### src/rtl/vram_scan_arbiter.sv
// Single-port VRAM arbiter: fixed-slot scan-out fetch with CPU request/ack in the free cycles.
// Optional define VRAM_CPU_BLANK_ONLY_EN restricts CPU accepts to vertical blank.
module vram_scan_arbiter #(
    parameter int unsigned H_DISP  = 256,
    parameter int unsigned V_DISP  = 240,
    parameter int unsigned H_TOTAL = 309,
    parameter int unsigned V_TOTAL = 262,
    parameter int unsigned DATA_W  = 8,
    parameter int unsigned ADDR_W  = 13
) (
    input  logic              clk,
    input  logic              reset,
    input  logic [8:0]        hpos,
    input  logic [8:0]        vpos,
    input  logic              display_on,
    input  logic              cpu_req,
    input  logic              cpu_we,
    input  logic [ADDR_W-1:0] cpu_addr,
    input  logic [DATA_W-1:0] cpu_wdata,
    output logic              cpu_ack,
    output logic [DATA_W-1:0] cpu_rdata,
    output logic [ADDR_W-1:0] ram_addr,
    output logic              ram_we,
    output logic [DATA_W-1:0] ram_wdata,
    input  logic [DATA_W-1:0] ram_rdata,
    output logic              pix_out
);

    localparam int unsigned       PIX_BITS     = $clog2(DATA_W);
    localparam logic [9:0]        HTotal       = 10'(H_TOTAL);
    localparam logic [9:0]        HDisp        = 10'(H_DISP);
    localparam logic [9:0]        VDisp        = 10'(V_DISP);
    localparam logic [8:0]        VLast        = 9'(V_TOTAL - 1);
    localparam logic [ADDR_W-1:0] WordsPerLine = ADDR_W'(H_DISP / DATA_W);

    typedef enum logic [1:0] {
        StIdle,
        StIssueWait,
        StCapture,
        StDone
    } state_e;

    state_e              r_state, w_state_d;
    logic [ADDR_W-1:0]   r_ram_addr, w_ram_addr_d;
    logic                r_ram_we, w_ram_we_d;
    logic [DATA_W-1:0]   r_ram_wdata, w_ram_wdata_d;
    logic                r_cpu_ack, w_cpu_ack_d;
    logic [DATA_W-1:0]   r_cpu_rdata, w_cpu_rdata_d;
    logic                r_is_write;
    logic [1:0]          r_vtag;
    logic [DATA_W-1:0]   r_pix_word;

    logic [9:0]          w_tp_raw, w_tp, w_tl;
    logic                w_slot, w_blank_ok, w_accept;
    logic [ADDR_W-1:0]   w_vaddr;

    // Fetch three pixels ahead so the word lands exactly when hpos reaches tp.
    always_comb begin
        w_tp_raw = {1'b0, hpos} + 10'd3;
        w_tp     = w_tp_raw;
        w_tl     = {1'b0, vpos};
        if (w_tp_raw >= HTotal) begin
            w_tp = w_tp_raw - HTotal;
            w_tl = (vpos == VLast) ? 10'd0 : {1'b0, vpos} + 10'd1;
        end
    end

    assign w_slot  = (w_tp[PIX_BITS-1:0] == '0) && (w_tp < HDisp) && (w_tl < VDisp);
    assign w_vaddr = ADDR_W'(w_tl) * WordsPerLine + ADDR_W'(w_tp >> PIX_BITS);

`ifdef VRAM_CPU_BLANK_ONLY_EN
    assign w_blank_ok = ({1'b0, vpos} >= VDisp);
`else
    assign w_blank_ok = 1'b1;
`endif

    always_comb begin
        w_state_d     = r_state;
        w_ram_addr_d  = r_ram_addr;
        w_ram_we_d    = 1'b0;
        w_ram_wdata_d = r_ram_wdata;
        w_cpu_ack_d   = 1'b0;
        w_cpu_rdata_d = r_cpu_rdata;
        w_accept      = 1'b0;

        if (w_slot) begin
            w_ram_addr_d = w_vaddr;
        end

        case (r_state)
            StIdle: begin
                if (cpu_req && !w_slot && w_blank_ok) begin
                    w_accept      = 1'b1;
                    w_ram_addr_d  = cpu_addr;
                    w_ram_we_d    = cpu_we;
                    w_ram_wdata_d = cpu_wdata;
                    w_state_d     = StIssueWait;
                end
            end
            StIssueWait: begin
                w_state_d = StCapture;
            end
            StCapture: begin
                if (!r_is_write) begin
                    w_cpu_rdata_d = ram_rdata;
                end
                w_cpu_ack_d = 1'b1;
                w_state_d   = StDone;
            end
            StDone: begin
                w_state_d = StIdle;
            end
            default: begin
                w_state_d = StIdle;
            end
        endcase
    end

    always_ff @(posedge clk or posedge reset) begin
        if (reset) begin
            r_state     <= StIdle;
            r_ram_addr  <= '0;
            r_ram_we    <= 1'b0;
            r_ram_wdata <= '0;
            r_cpu_ack   <= 1'b0;
            r_cpu_rdata <= '0;
            r_is_write  <= 1'b0;
            r_vtag      <= '0;
            r_pix_word  <= '0;
        end else begin
            r_state     <= w_state_d;
            r_ram_addr  <= w_ram_addr_d;
            r_ram_we    <= w_ram_we_d;
            r_ram_wdata <= w_ram_wdata_d;
            r_cpu_ack   <= w_cpu_ack_d;
            r_cpu_rdata <= w_cpu_rdata_d;
            // Tag bit 1 marks the cycle in which ram_rdata carries a video word.
            r_vtag      <= {r_vtag[0], w_slot};
            if (r_vtag[1]) begin
                r_pix_word <= ram_rdata;
            end
            if (w_accept) begin
                r_is_write <= cpu_we;
            end
        end
    end

    assign ram_addr  = r_ram_addr;
    assign ram_we    = r_ram_we;
    assign ram_wdata = r_ram_wdata;
    assign cpu_ack   = r_cpu_ack;
    assign cpu_rdata = r_cpu_rdata;
    assign pix_out   = display_on & r_pix_word[~hpos[PIX_BITS-1:0]];

endmodule

### config.mk
export PLATFORM = asap7
export DESIGN_NAME = vram_scan_arbiter
export DESIGN_NICKNAME = d
export VERILOG_FILES = /design/src/rtl/vram_scan_arbiter.sv
export SDC_FILE = /design/constraint.sdc
export NUM_CORES = 1
export LEC_CHECK = 0
export CAP_MARGIN = 20
export CORE_AREA = 2 2 14.5 14.7
export CORNER = TC
export DETAILED_ROUTE_END_ITERATION = 6
export DIE_AREA = 0 0 16.5 16.7
export DONT_BUFFER_PORTS = 1
export PLACE_DENSITY = 0.51
export SLEW_MARGIN = 40
export SYNTH_ARGS = -nofsm -noshare
export SYNTH_HDL_FRONTEND = slang
export SYNTH_SLANG_ARGS = --single-unit
export TNS_END_PERCENT = 1
### constraint.sdc
# times in ps, capacitances in fF
create_clock -name clk -period 390 [get_ports clk]
set_clock_uncertainty 10 [all_clocks]
set_input_delay 78 -clock clk [delete_from_list [all_inputs] [get_ports clk]]
set_output_delay 78 -clock clk [all_outputs]
set_load 1 [all_outputs]
==> summary.txt, run 1 <==
Drt
  – Avg WL per Cell: 2.283 um
  – Via density: 6.354
  – Routed wire length: 943 um
  – Initial drt markers: 74
  – First-pass DRT Iterations: 4
  – DRC Markers: 0
  – Antenna Nets Post-Route: 0
  – Via count of the routed design: 2624

Yosys
  – Main area contributors after synthesis: DFFASRHQNx1, OA21x2, INVx1
  – Synth area leader: DFFASRHQNx1
  – Seq cells post-synth: 44
  – Mapped Area: 38.27 um2
  – Syn. warnings: 1
  – Async SR Flop Fraction: 1.000
  – Top-area cell type share of the netlist area: 0.4358
  – Top_reg_cell synth: DFFASRHQNx1
  – Gate Count Post-Synth: 274
  – Synth unique cells: 35
  – Syn Area/Cell: 0.1397 um2
  – Sequential share of the synthesized area: 0.4358

Clock tree
  – Setup Buffers After CTS: 0
  – Total CTS buffers: 5
  – Clock slew at reported path FFs: 26 ps
  – CTS Buffer Depth: 2
  – Hold bufs inserted after CTS: 1
  – CTS resizes: 0
  – Clock latency of the later-clocked register in the worst-skew pair: 59 ps
  – Clock tree from TritonCTS: done
  – CTS root buf: BUFx4
  – Maximum level of the CTS H-tree: 2
  – Clock Sinks: 44

Timing
  – Final count of hold timing violations: 0
  – Fmax achieved: 3.030 GHz
  – RSZ-0062 raised after global routing: false
  – Period utilization: 0.8462
  – Final setup violation count: 0
  – Slew Viols, Final: 0
  – Hold WS: 8.476 ps
  – Final Critical Period: 330.0 ps
  – Worst-Margin Slew: 139.6 ps
  – Headroom to the max-slew limit: 0.5639
  – Min setup slack post-route: 59.96 ps

Global route
  – Vias in the first global route: 2362
  – Gr ovfl total: 0
  – First-pass GRT wire length: 1.375 mm
  – Pin count of the biggest net entering global routing: 21
  – GRT Util Overall: 0.04119

Worst setup path
  – CP Class: in2reg
  – R2r startpoint: r_state[0]
  – Reg-to-reg setup timing slack: 136 ps
  – Reg2Reg Depth: 5
  – CP max FO: 20
  – CP Capture Type: register
  – CP Data Arrival Time: 375 ps
  – Startpoint class of the critical path: primary input
  – Worst r2r dst: ram_wdata[5]
  – CP required: 435 ps

Layout
  – Total Nets Final: 372
  – Commonest non-fill, non-tap cell in the layout: INVx1
  – Filler Cell Count: 723
  – Fraction of layout cells with a size suffix above 1: 0.3022
  – Most frequent cells in the layout: INVx1, DFFASRHQNx1, TIEHIx1, OA21x2, NAND2x1
  – Number of diodes: 0
  – Area grow syn2layout: 13.56%

Power and ir drop
  – PwrDens: 12330 nW/um2
  – Peak supply drop: 2140 uV
  – Leakage: 27.14 nW

Place
  – Final GP Congestion: 0.5360
  – Place WS: -4.143 ps
  – Port Buf Inserts: 0
  – HPWL Detailed: 777.1 um

Floorplan
  – Core area: 154.3 um2
  – Rows: 46
  – Die height: 16.70 um
  – Starting Density: 0.2481
  – Num ports: 84
  – Die width: 16.50 um
  – Die area: 275.6 um2

Min path
  – Hold path start: cpu_we
  – Worst Hold Class: in2reg
  – Hold path endpoint: ram_we
  – Hold path cells: 1

Run
  – Number of max-cap violations: 0

Status
  – Status: finished clean
## metrics by stage
stage	total power (W)	utilization	setup TNS [ps]	instance area (um2)	std cells
floorplan	0.0004424	-	0	40.15	317
global placement	0.0004576	0.2727	-0.6230	42.06	402
detailed placement	0.0004609	0.2757	-32.22	42.53	404
CTS	0.0005430	0.2818	0	43.46	413
global route	0.0005604	0.2818	0	43.46	413
finish	0.0005358	0.2818	0	43.46	413
## how the worst max path moves through the flow
stage | to | slack (ps) | start | cells past startpoint
floorplan | ram_addr[8] | 21 | hpos[3] | 10
global placement | ram_addr[12] | -0.6 | hpos[3] | 8
detailed placement | ram_addr[12] | -4 | hpos[3] | 8
CTS | ram_addr[3] | 61 | hpos[4] | 7
global route | ram_addr[3] | 49 | hpos[4] | 7
finish | ram_addr[1] | 60 | hpos[4] | 7
## synthesized netlist by cell type, drive strengths merged, types with 6 or more instances
cell       number
AND3           12
AND4            6
AO21           20
AO222           8
AOI21           6
BUF            15
DFFASRHQN      44
INV            49
NAND2          23
OA21           29
OA211           7
OR2            10
OR3             8
XNOR2           6
## sequential cells by signal (all words and copies together), names as in the netlist
name,count
cpu_ack,1
r_is_write,1
ram_wdata,8
r_pix_word,8
r_vtag,2
r_state,2
ram_we,1
cpu_rdata,8
ram_addr,13
## per-layer routing
layer / vias up / wire length (um) / GRT usage
M1: 969 / - / -
M2: 1412 / 329 / 0.08259
M3: 190 / 369 / 0.06523
M4: 53 / 161 / 0.03540
M5: 0 / 83 / 0.02355
M6: 0 / 0 / 0
M7: - / 0 / 0
## power by group
part / switching [W] / leakage, nW / internal [W]
Sequential: 0.0000279 / 7.88 / 0.000213
Combinational: 0.000104 / 18.2 / 0.000108
Clock: 0.0000459 / 1.05 / 0.0000376
Total: 0.000177 / 27.1 / 0.000358
## cells by family after synthesis
family / count (synthesis) / synth area share
AO/OA/AOI/OAI: 77 / 0.2290
XOR/XNOR: 11 / 0.04610
adder cells (fa/ha/maj): 1 / 0.003429
buffers and inverters: 64 / 0.09486
flip-flops: 44 / 0.4358
other: 1 / 0.001143
AND/OR/NAND/NOR: 76 / 0.1897
## critical path, stage by stage
cell	delay, ps
AND2x2	24
AO21x1	55
AND3x2	43
OR3x1	21
AND3x1	47
NOR2x2	46
AO222x2	54
## area by class of cell
cell class	count	area [um2]	area share
clock buffers	7	0.7873	0.01811
clock inverters	1	0.07290	0.001677
inverters	49	2.158	0.04965
multi-input cells	165	17.92	0.4123
flip-flops and latches	44	16.68	0.3838
well taps	92	2.683	0.06172
tie cells	44	1.925	0.04428
repair buffers	11	1.239	0.02851
Power figures use the tool's default switching activity.
==> inputs of run 2 (changes only) <==
PLACE_DENSITY = 0.53   (was 0.51)
clock period = 284 ps   (was 390 ps; I/O delays follow)
==> run 2 against run 1 <==
The run now ends with setup timing unresolved; wire length rose by 5.4%; largest power group unchanged; non-clock buffer count rose by 47; register-to-register slack got worse by 110 ps; clock-buffer cell count fell by 2; hold slack got worse by 4.3 ps; flip-flop and latch count did not move; die area did not move; critical path depth fell by 3; combinational power rose by 51%; sequential share of layout area fell by 3.2 points; highest routed layer unchanged; first-iteration DRC count fell by 5.4%.
==> summary.txt, run 2 (synthesis gave the netlist of run 1 again) <==
Status
  – Failing checks: setup timing
  – Status: complete, but fails checks

Global route
  – Vias in the first global route: 2641
  – Gr ovfl total: 0
  – GRT Util Overall: 0.04386
  – First-pass GRT wire length: 1.476 mm
  – Pin count of the biggest net entering global routing: 19

Power and ir drop
  – Sw Share: 0.3340
  – Clk pwr share: 0.127
  – Flop pwr share: 0.445
  – P_sw: 0.0002483 W
  – Design Power: 0.0007434 W
  – PwrDens: 15680 nW/um2
  – Internal power: 0.0004951 W
  – Combinational share of power: 0.428
  – Leakage: 32.53 nW
  – Peak supply drop: 2505 uV

Floorplan
  – Starting Density: 0.2481
  – Die height: 16.70 um
  – Die area: 275.6 um2
  – Die width: 16.50 um
  – Rows: 46
  – Core area: 154.3 um2
  – Num ports: 84

Timing
  – Worst-Margin Slew: 138.4 ps
  – Headroom to the max-slew limit: 0.5675
  – Period utilization: 1.008
  – Final setup violation count: 1
  – Slew Viols, Final: 0
  – Fmax achieved: 3.492 GHz
  – Setup TNS: -2.345 ps
  – RSZ-0062 raised after global routing: true
  – Min setup slack post-route: -2.345 ps
  – Final Critical Period: 286.3 ps
  – Final count of hold timing violations: 0

Clock tree
  – CTS Buffer Depth: 2
  – Clock slew at reported path FFs: 27 ps
  – Clock tree from TritonCTS: done
  – Total CTS buffers: 5
  – Clock Sinks: 44
  – Clock latency of the later-clocked register in the worst-skew pair: 58 ps
  – Maximum level of the CTS H-tree: 2
  – CTS root buf: BUFx4

Drt
  – First-pass DRT Iterations: 2
  – Antenna Nets Post-Route: 0
  – Routed wire length: 994 um
  – Initial drt markers: 70
  – Via density: 6.052
  – DRC Markers: 0
  – Via count of the routed design: 2772
  – Avg WL per Cell: 2.170 um

Layout
  – Most frequent cells in the layout: INVx1, DFFASRHQNx1, TIEHIx1, OA21x2, BUFx3
  – Fraction of layout cells with a size suffix above 1: 0.3934
  – Total Nets Final: 419
  – Number of diodes: 0
  – Area grow syn2layout: 23.85%
  – Final Core Density: 0.3073
  – Commonest non-fill, non-tap cell in the layout: INVx1
  – Max reg flops: 13
  – Post-route cell area: 47.40 um2
  – Filler Cell Count: 746

Place
  – Placed inst area: 44.70 um2
  – HPWL Detailed: 803.4 um
  – Final GP Congestion: 0.5373
  – Port Buf Inserts: 0

Worst setup path
  – CP Class: reg2out
  – Max stage delay on crit path: 65 ps
  – CP Data Arrival Time: 220 ps
  – CP max FO: 2
  – Slowest stage cell, crit path: DFFASRHQNx1
  – CP Cell Sequence: NAND2x1 -> OA211x2 -> OR3x1 -> AND3x1
  – Startpoint class of the critical path: register
  – CP required: 217 ps
  – CP Capture Type: primary output

Min path
  – Worst Hold Class: in2reg

Run
  – Number of max-cap violations: 0
## run 2: per-layer routing
layer | track usage | vias to the layer above | wire length (um)
M4 | 0.03208 | 56 | 148
M3 | 0.07819 | 168 | 424
M7 | 0 | - | 0
M1 | - | 1061 | -
M6 | 0 | 0 | 0
M2 | 0.08662 | 1487 | 356
M5 | 0.02050 | 0 | 64
## run 2: metrics by stage
step / setup WS (ps) / hold slack (ps) / std cells
floorplan: -56.09 / 36.63 / 317
global placement: -59.73 / 43.70 / 422
detailed placement: -62.07 / 40.92 / 424
CTS: -3.011 / 3.511 / 458
global route: -11.28 / 0.4169 / 458
finish: -2.345 / 4.157 / 458
## run 2: layout make-up
| type | count | area (um2) | share of cell area |
|---|---|---|---|
| Clock buffer | 5 | 0.5103 | 0.01077 |
| Timing Repair Buffer | 58 | 5.278 | 0.1114 |
| Tie cell | 44 | 1.925 | 0.04060 |
| Tap cell | 92 | 2.683 | 0.05660 |
| Inverter | 49 | 2.158 | 0.04552 |
| Sequential cell | 44 | 16.68 | 0.3519 |
| Multi-Input combinational cell | 165 | 18.09 | 0.3817 |
| Clock inverter | 1 | 0.07290 | 0.001538 |
## run 2: worst max-delay path, delay by kind of cell (launching register included)
family           cells  cell delay, ps
flip-flops           1              65
AND/OR/NAND/NOR      3              61
AO/OA/AOI/OAI        1              35
## run 2: worst paths after layout
check / slack [ps] / end / cells past startpoint / startpoint
max in group asynchronous: 206 / ram_addr[4] / 4 / reset
worst max-delay path: -2 / pix_out / 4 / r_pix_word[2]
worst min-delay path: 4 / ram_wdata[4] / 2 / cpu_wdata[4]
worst min register to register: 40 / r_vtag[1] / 1 / r_vtag[0]
worst max register to register: 31 / ram_wdata[6] / 5 / r_state[0]
min in group asynchronous: 4 / cpu_rdata[3] / 3 / reset
## run 2: what timing repair did
action,in CTS,in global routing
setup buffers,4,0
resized for setup,0,1
pin swaps,4,0
endpoints found under the hold margin,44,0
gates cloned,0,0
setup endpoints to repair,1,12
hold buffers,24,0
## run 2: power groups by stage
stage / Clock (W) / Sequential [W] / Combinational (W)
after floorplan: 0 / 0.000327 / 0.000282
after global placement: 0 / 0.000338 / 0.000305
final: 0.0000943 / 0.000331 / 0.000318
after CTS: 0.0000973 / 0.000331 / 0.000324
after detailed placement: 0 / 0.000338 / 0.000308
after global routing: 0.000104 / 0.000336 / 0.000339
==> inputs of run 3 (changes only) <==
GPL_TIMING_DRIVEN = 0   (was not set)
==> run 3 against run 2 <==
The flow still finishes with violations (setup timing); sequential share of layout area shrank 0.71 points; first-iteration DRC count grew 10%; core utilization increased by 0.63 points; combinational power rose by 8.2%; final area is 2.1% higher; hold slack improved by 0.47 ps; critical path depth grew 7; clock-buffer cell count is 1 higher; die area unchanged; setup slack worse by 1.5 ps; power up 4.9%; largest power group is now combinational cells; highest routed layer unchanged.
==> summary.txt, run 3 (synthesis gave the netlist of run 1 again) <==
Min path
  – Worst Hold Class: in2reg

Layout
  – Total Nets Final: 424
  – Post-Layout Cell Count: 464
  – Reg area: 16.68 um2
  – Commonest non-fill, non-tap cell in the layout: INVx1
  – Post-route cell area: 48.38 um2
  – Filler Cell Count: 731
  – Fraction of layout cells with a size suffix above 1: 0.4032
  – Area grow syn2layout: 26.40%
  – Number of diodes: 0
  – Area of the multi-input gates: 18.14 um2
  – Max reg flops: 13
  – Most frequent cells in the layout: INVx1, DFFASRHQNx1, TIEHIx1, BUFx2, OA21x2

Global route
  – GRT Util Overall: 0.04426
  – M3 Use GR: 0.08143
  – Gr ovfl total: 0
  – M4 track demand over resource: 0.03410
  – Pin count of the biggest net entering global routing: 19
  – GR Layer Usage M2: 0.08740
  – Vias in the first global route: 2682
  – First-pass GRT wire length: 1.502 mm
  – Busiest grt layer: M2

Place
  – Port Buf Inserts: 0
  – Placed cells: 411
  – HPWL Detailed: 787.2 um
  – Final GP Congestion: 0.5371
  – Place WS: -72.23 ps
  – Placed inst area: 43.59 um2

Power and ir drop
  – Design Power: 0.0007795 W
  – PwrDens: 16110 nW/um2
  – Leakage: 33.91 nW
  – Peak supply drop: 3610 uV

Timing
  – Hold WS: 4.627 ps
  – RSZ-0062 raised after global routing: true
  – Final setup violation count: 10
  – Final Critical Period: 287.8 ps
  – Headroom to the max-slew limit: 0.8134
  – Min setup slack post-route: -3.848 ps
  – Worst-Margin Slew: 59.70 ps
  – Final count of hold timing violations: 0
  – Period utilization: 1.014
  – Fmax achieved: 3.474 GHz
  – Slew Viols, Final: 0

Worst setup path
  – Crit path top cell by count: BUFx6f
  – CP Capture Type: register
  – CP Cell Sequence: OR3x2 -> AO21x1 -> BUFx6f -> BUFx6f -> AOI21x1 -> OR3x1 -> AND3x1 -> BUFx6f -> NOR2x2 -> BUFx6f -> AO222x2
  – Max stage delay on crit path: 40 ps
  – CP Data Arrival Time: 332 ps
  – Startpoint class of the critical path: primary input
  – CP max FO: 8
  – Slowest stage cell, crit path: AO222x2
  – CP Class: in2reg
  – CP required: 328 ps

Clock tree
  – CTS root buf: BUFx4
  – Clock Sinks: 44
  – Clock slew at reported path FFs: 27 ps
  – Maximum level of the CTS H-tree: 2
  – Total CTS buffers: 5
  – CTS Buffer Depth: 2
  – Clock latency of the later-clocked register in the worst-skew pair: 58 ps
  – Clock tree from TritonCTS: done

Drt
  – Routed wire length: 1.006 mm
  – DRC Markers: 0
  – Via count of the routed design: 2848
  – Antenna Nets Post-Route: 0
  – Via density: 6.138
  – Avg WL per Cell: 2.168 um
  – Initial drt markers: 77
  – First-pass DRT Iterations: 4

Floorplan
  – Die height: 16.70 um
  – Starting Density: 0.2481
  – Core area: 154.3 um2
  – Num ports: 84
  – Rows: 46
  – Die area: 275.6 um2
  – Die width: 16.50 um

Status
  – Status: complete, but fails checks
  – Failing checks: setup timing

Run
  – Number of max-cap violations: 0
## run 3: cell count changes in the layout (fill, tap and decap cells not counted)
cell and delta:
INVx4 +1, BUFx12 +1, BUFx6f +5, BUFx3 -12, NAND2x1 -1, AND3x2 -1, INVx3 -1, BUFx4f +3
NAND2x2 +1, AND3x1 +1, BUFx2 +9
## run 3: through the flow
step | util | setup TNS (ps)
after detailed placement | 0.2826 | -1636
after global routing | 0.3136 | -102.7
after global placement | 0.2795 | -1621
after CTS | 0.3102 | -40.85
final | 0.3136 | -33.07
after floorplan | - | -1241
## run 3: layer usage
| layer | vias to the layer above | routed length, um | share of wire |
|---|---|---|---|
| M4 | 53 | 153 | 0.15 |
| M7 | - | 0 | 0 |
| M3 | 181 | 447 | 0.44 |
| M1 | 1072 | - | - |
| M6 | 0 | 0 | 0 |
| M5 | 0 | 51 | 0.051 |
| M2 | 1542 | 354 | 0.35 |
## run 3: path summary, 6_finish.rpt
path                       slack (ps)  cells past startpoint         start            end
setup / recovery                   -4                     11       hpos[3]    ram_addr[3]
hold / removal                      5                      2  cpu_wdata[4]   ram_wdata[4]
setup reg to reg                   27                      6    r_state[0]   ram_wdata[7]
hold reg to reg                    38                      1     r_vtag[0]      r_vtag[1]
max in group asynchronous         205                      4         reset   ram_addr[10]
min in group asynchronous           7                      3         reset  r_pix_word[6]
## run 3: area by class of cell
cell class / count / area share
Inverter: 49 / 0.04461
Clock buffer: 6 / 0.01477
Tap cell: 92 / 0.05546
Clock inverter: 1 / 0.001808
Buffer: 14 / 0.03225
Sequential cell: 44 / 0.3448
Timing Repair Buffer: 49 / 0.09162
Multi-Input combinational cell: 165 / 0.3749
Tie cell: 44 / 0.03978
## run 3: where the power goes
group	total [W]	internal, W	leakage [nW]	switching, W
clock network	0.000112	0.0000485	1.01	0.0000637
registers	0.000324	0.000293	7.88	0.0000311
logic	0.000344	0.000181	25.0	0.000163
total	0.000779	0.000522	33.9	0.000257
## run 3: worst max-delay path: cells and delay by family
| kind | cells | cell delay [ps] |
|---|---|---|
| and+or+nand+nor | 4 | 103 |
| buffers and inverters | 4 | 89 |
| AOI/OAI and AO/OA | 3 | 79 |
## run 3: timing repair
item,4_1_cts,5_1_grt
setup buffers,16,1
hold endpoints to repair,40,4
endpoints found under the setup margin,21,23
pin swaps,18,7
hold buffers,24,4
resized for setup,9,3
cloned,2,0
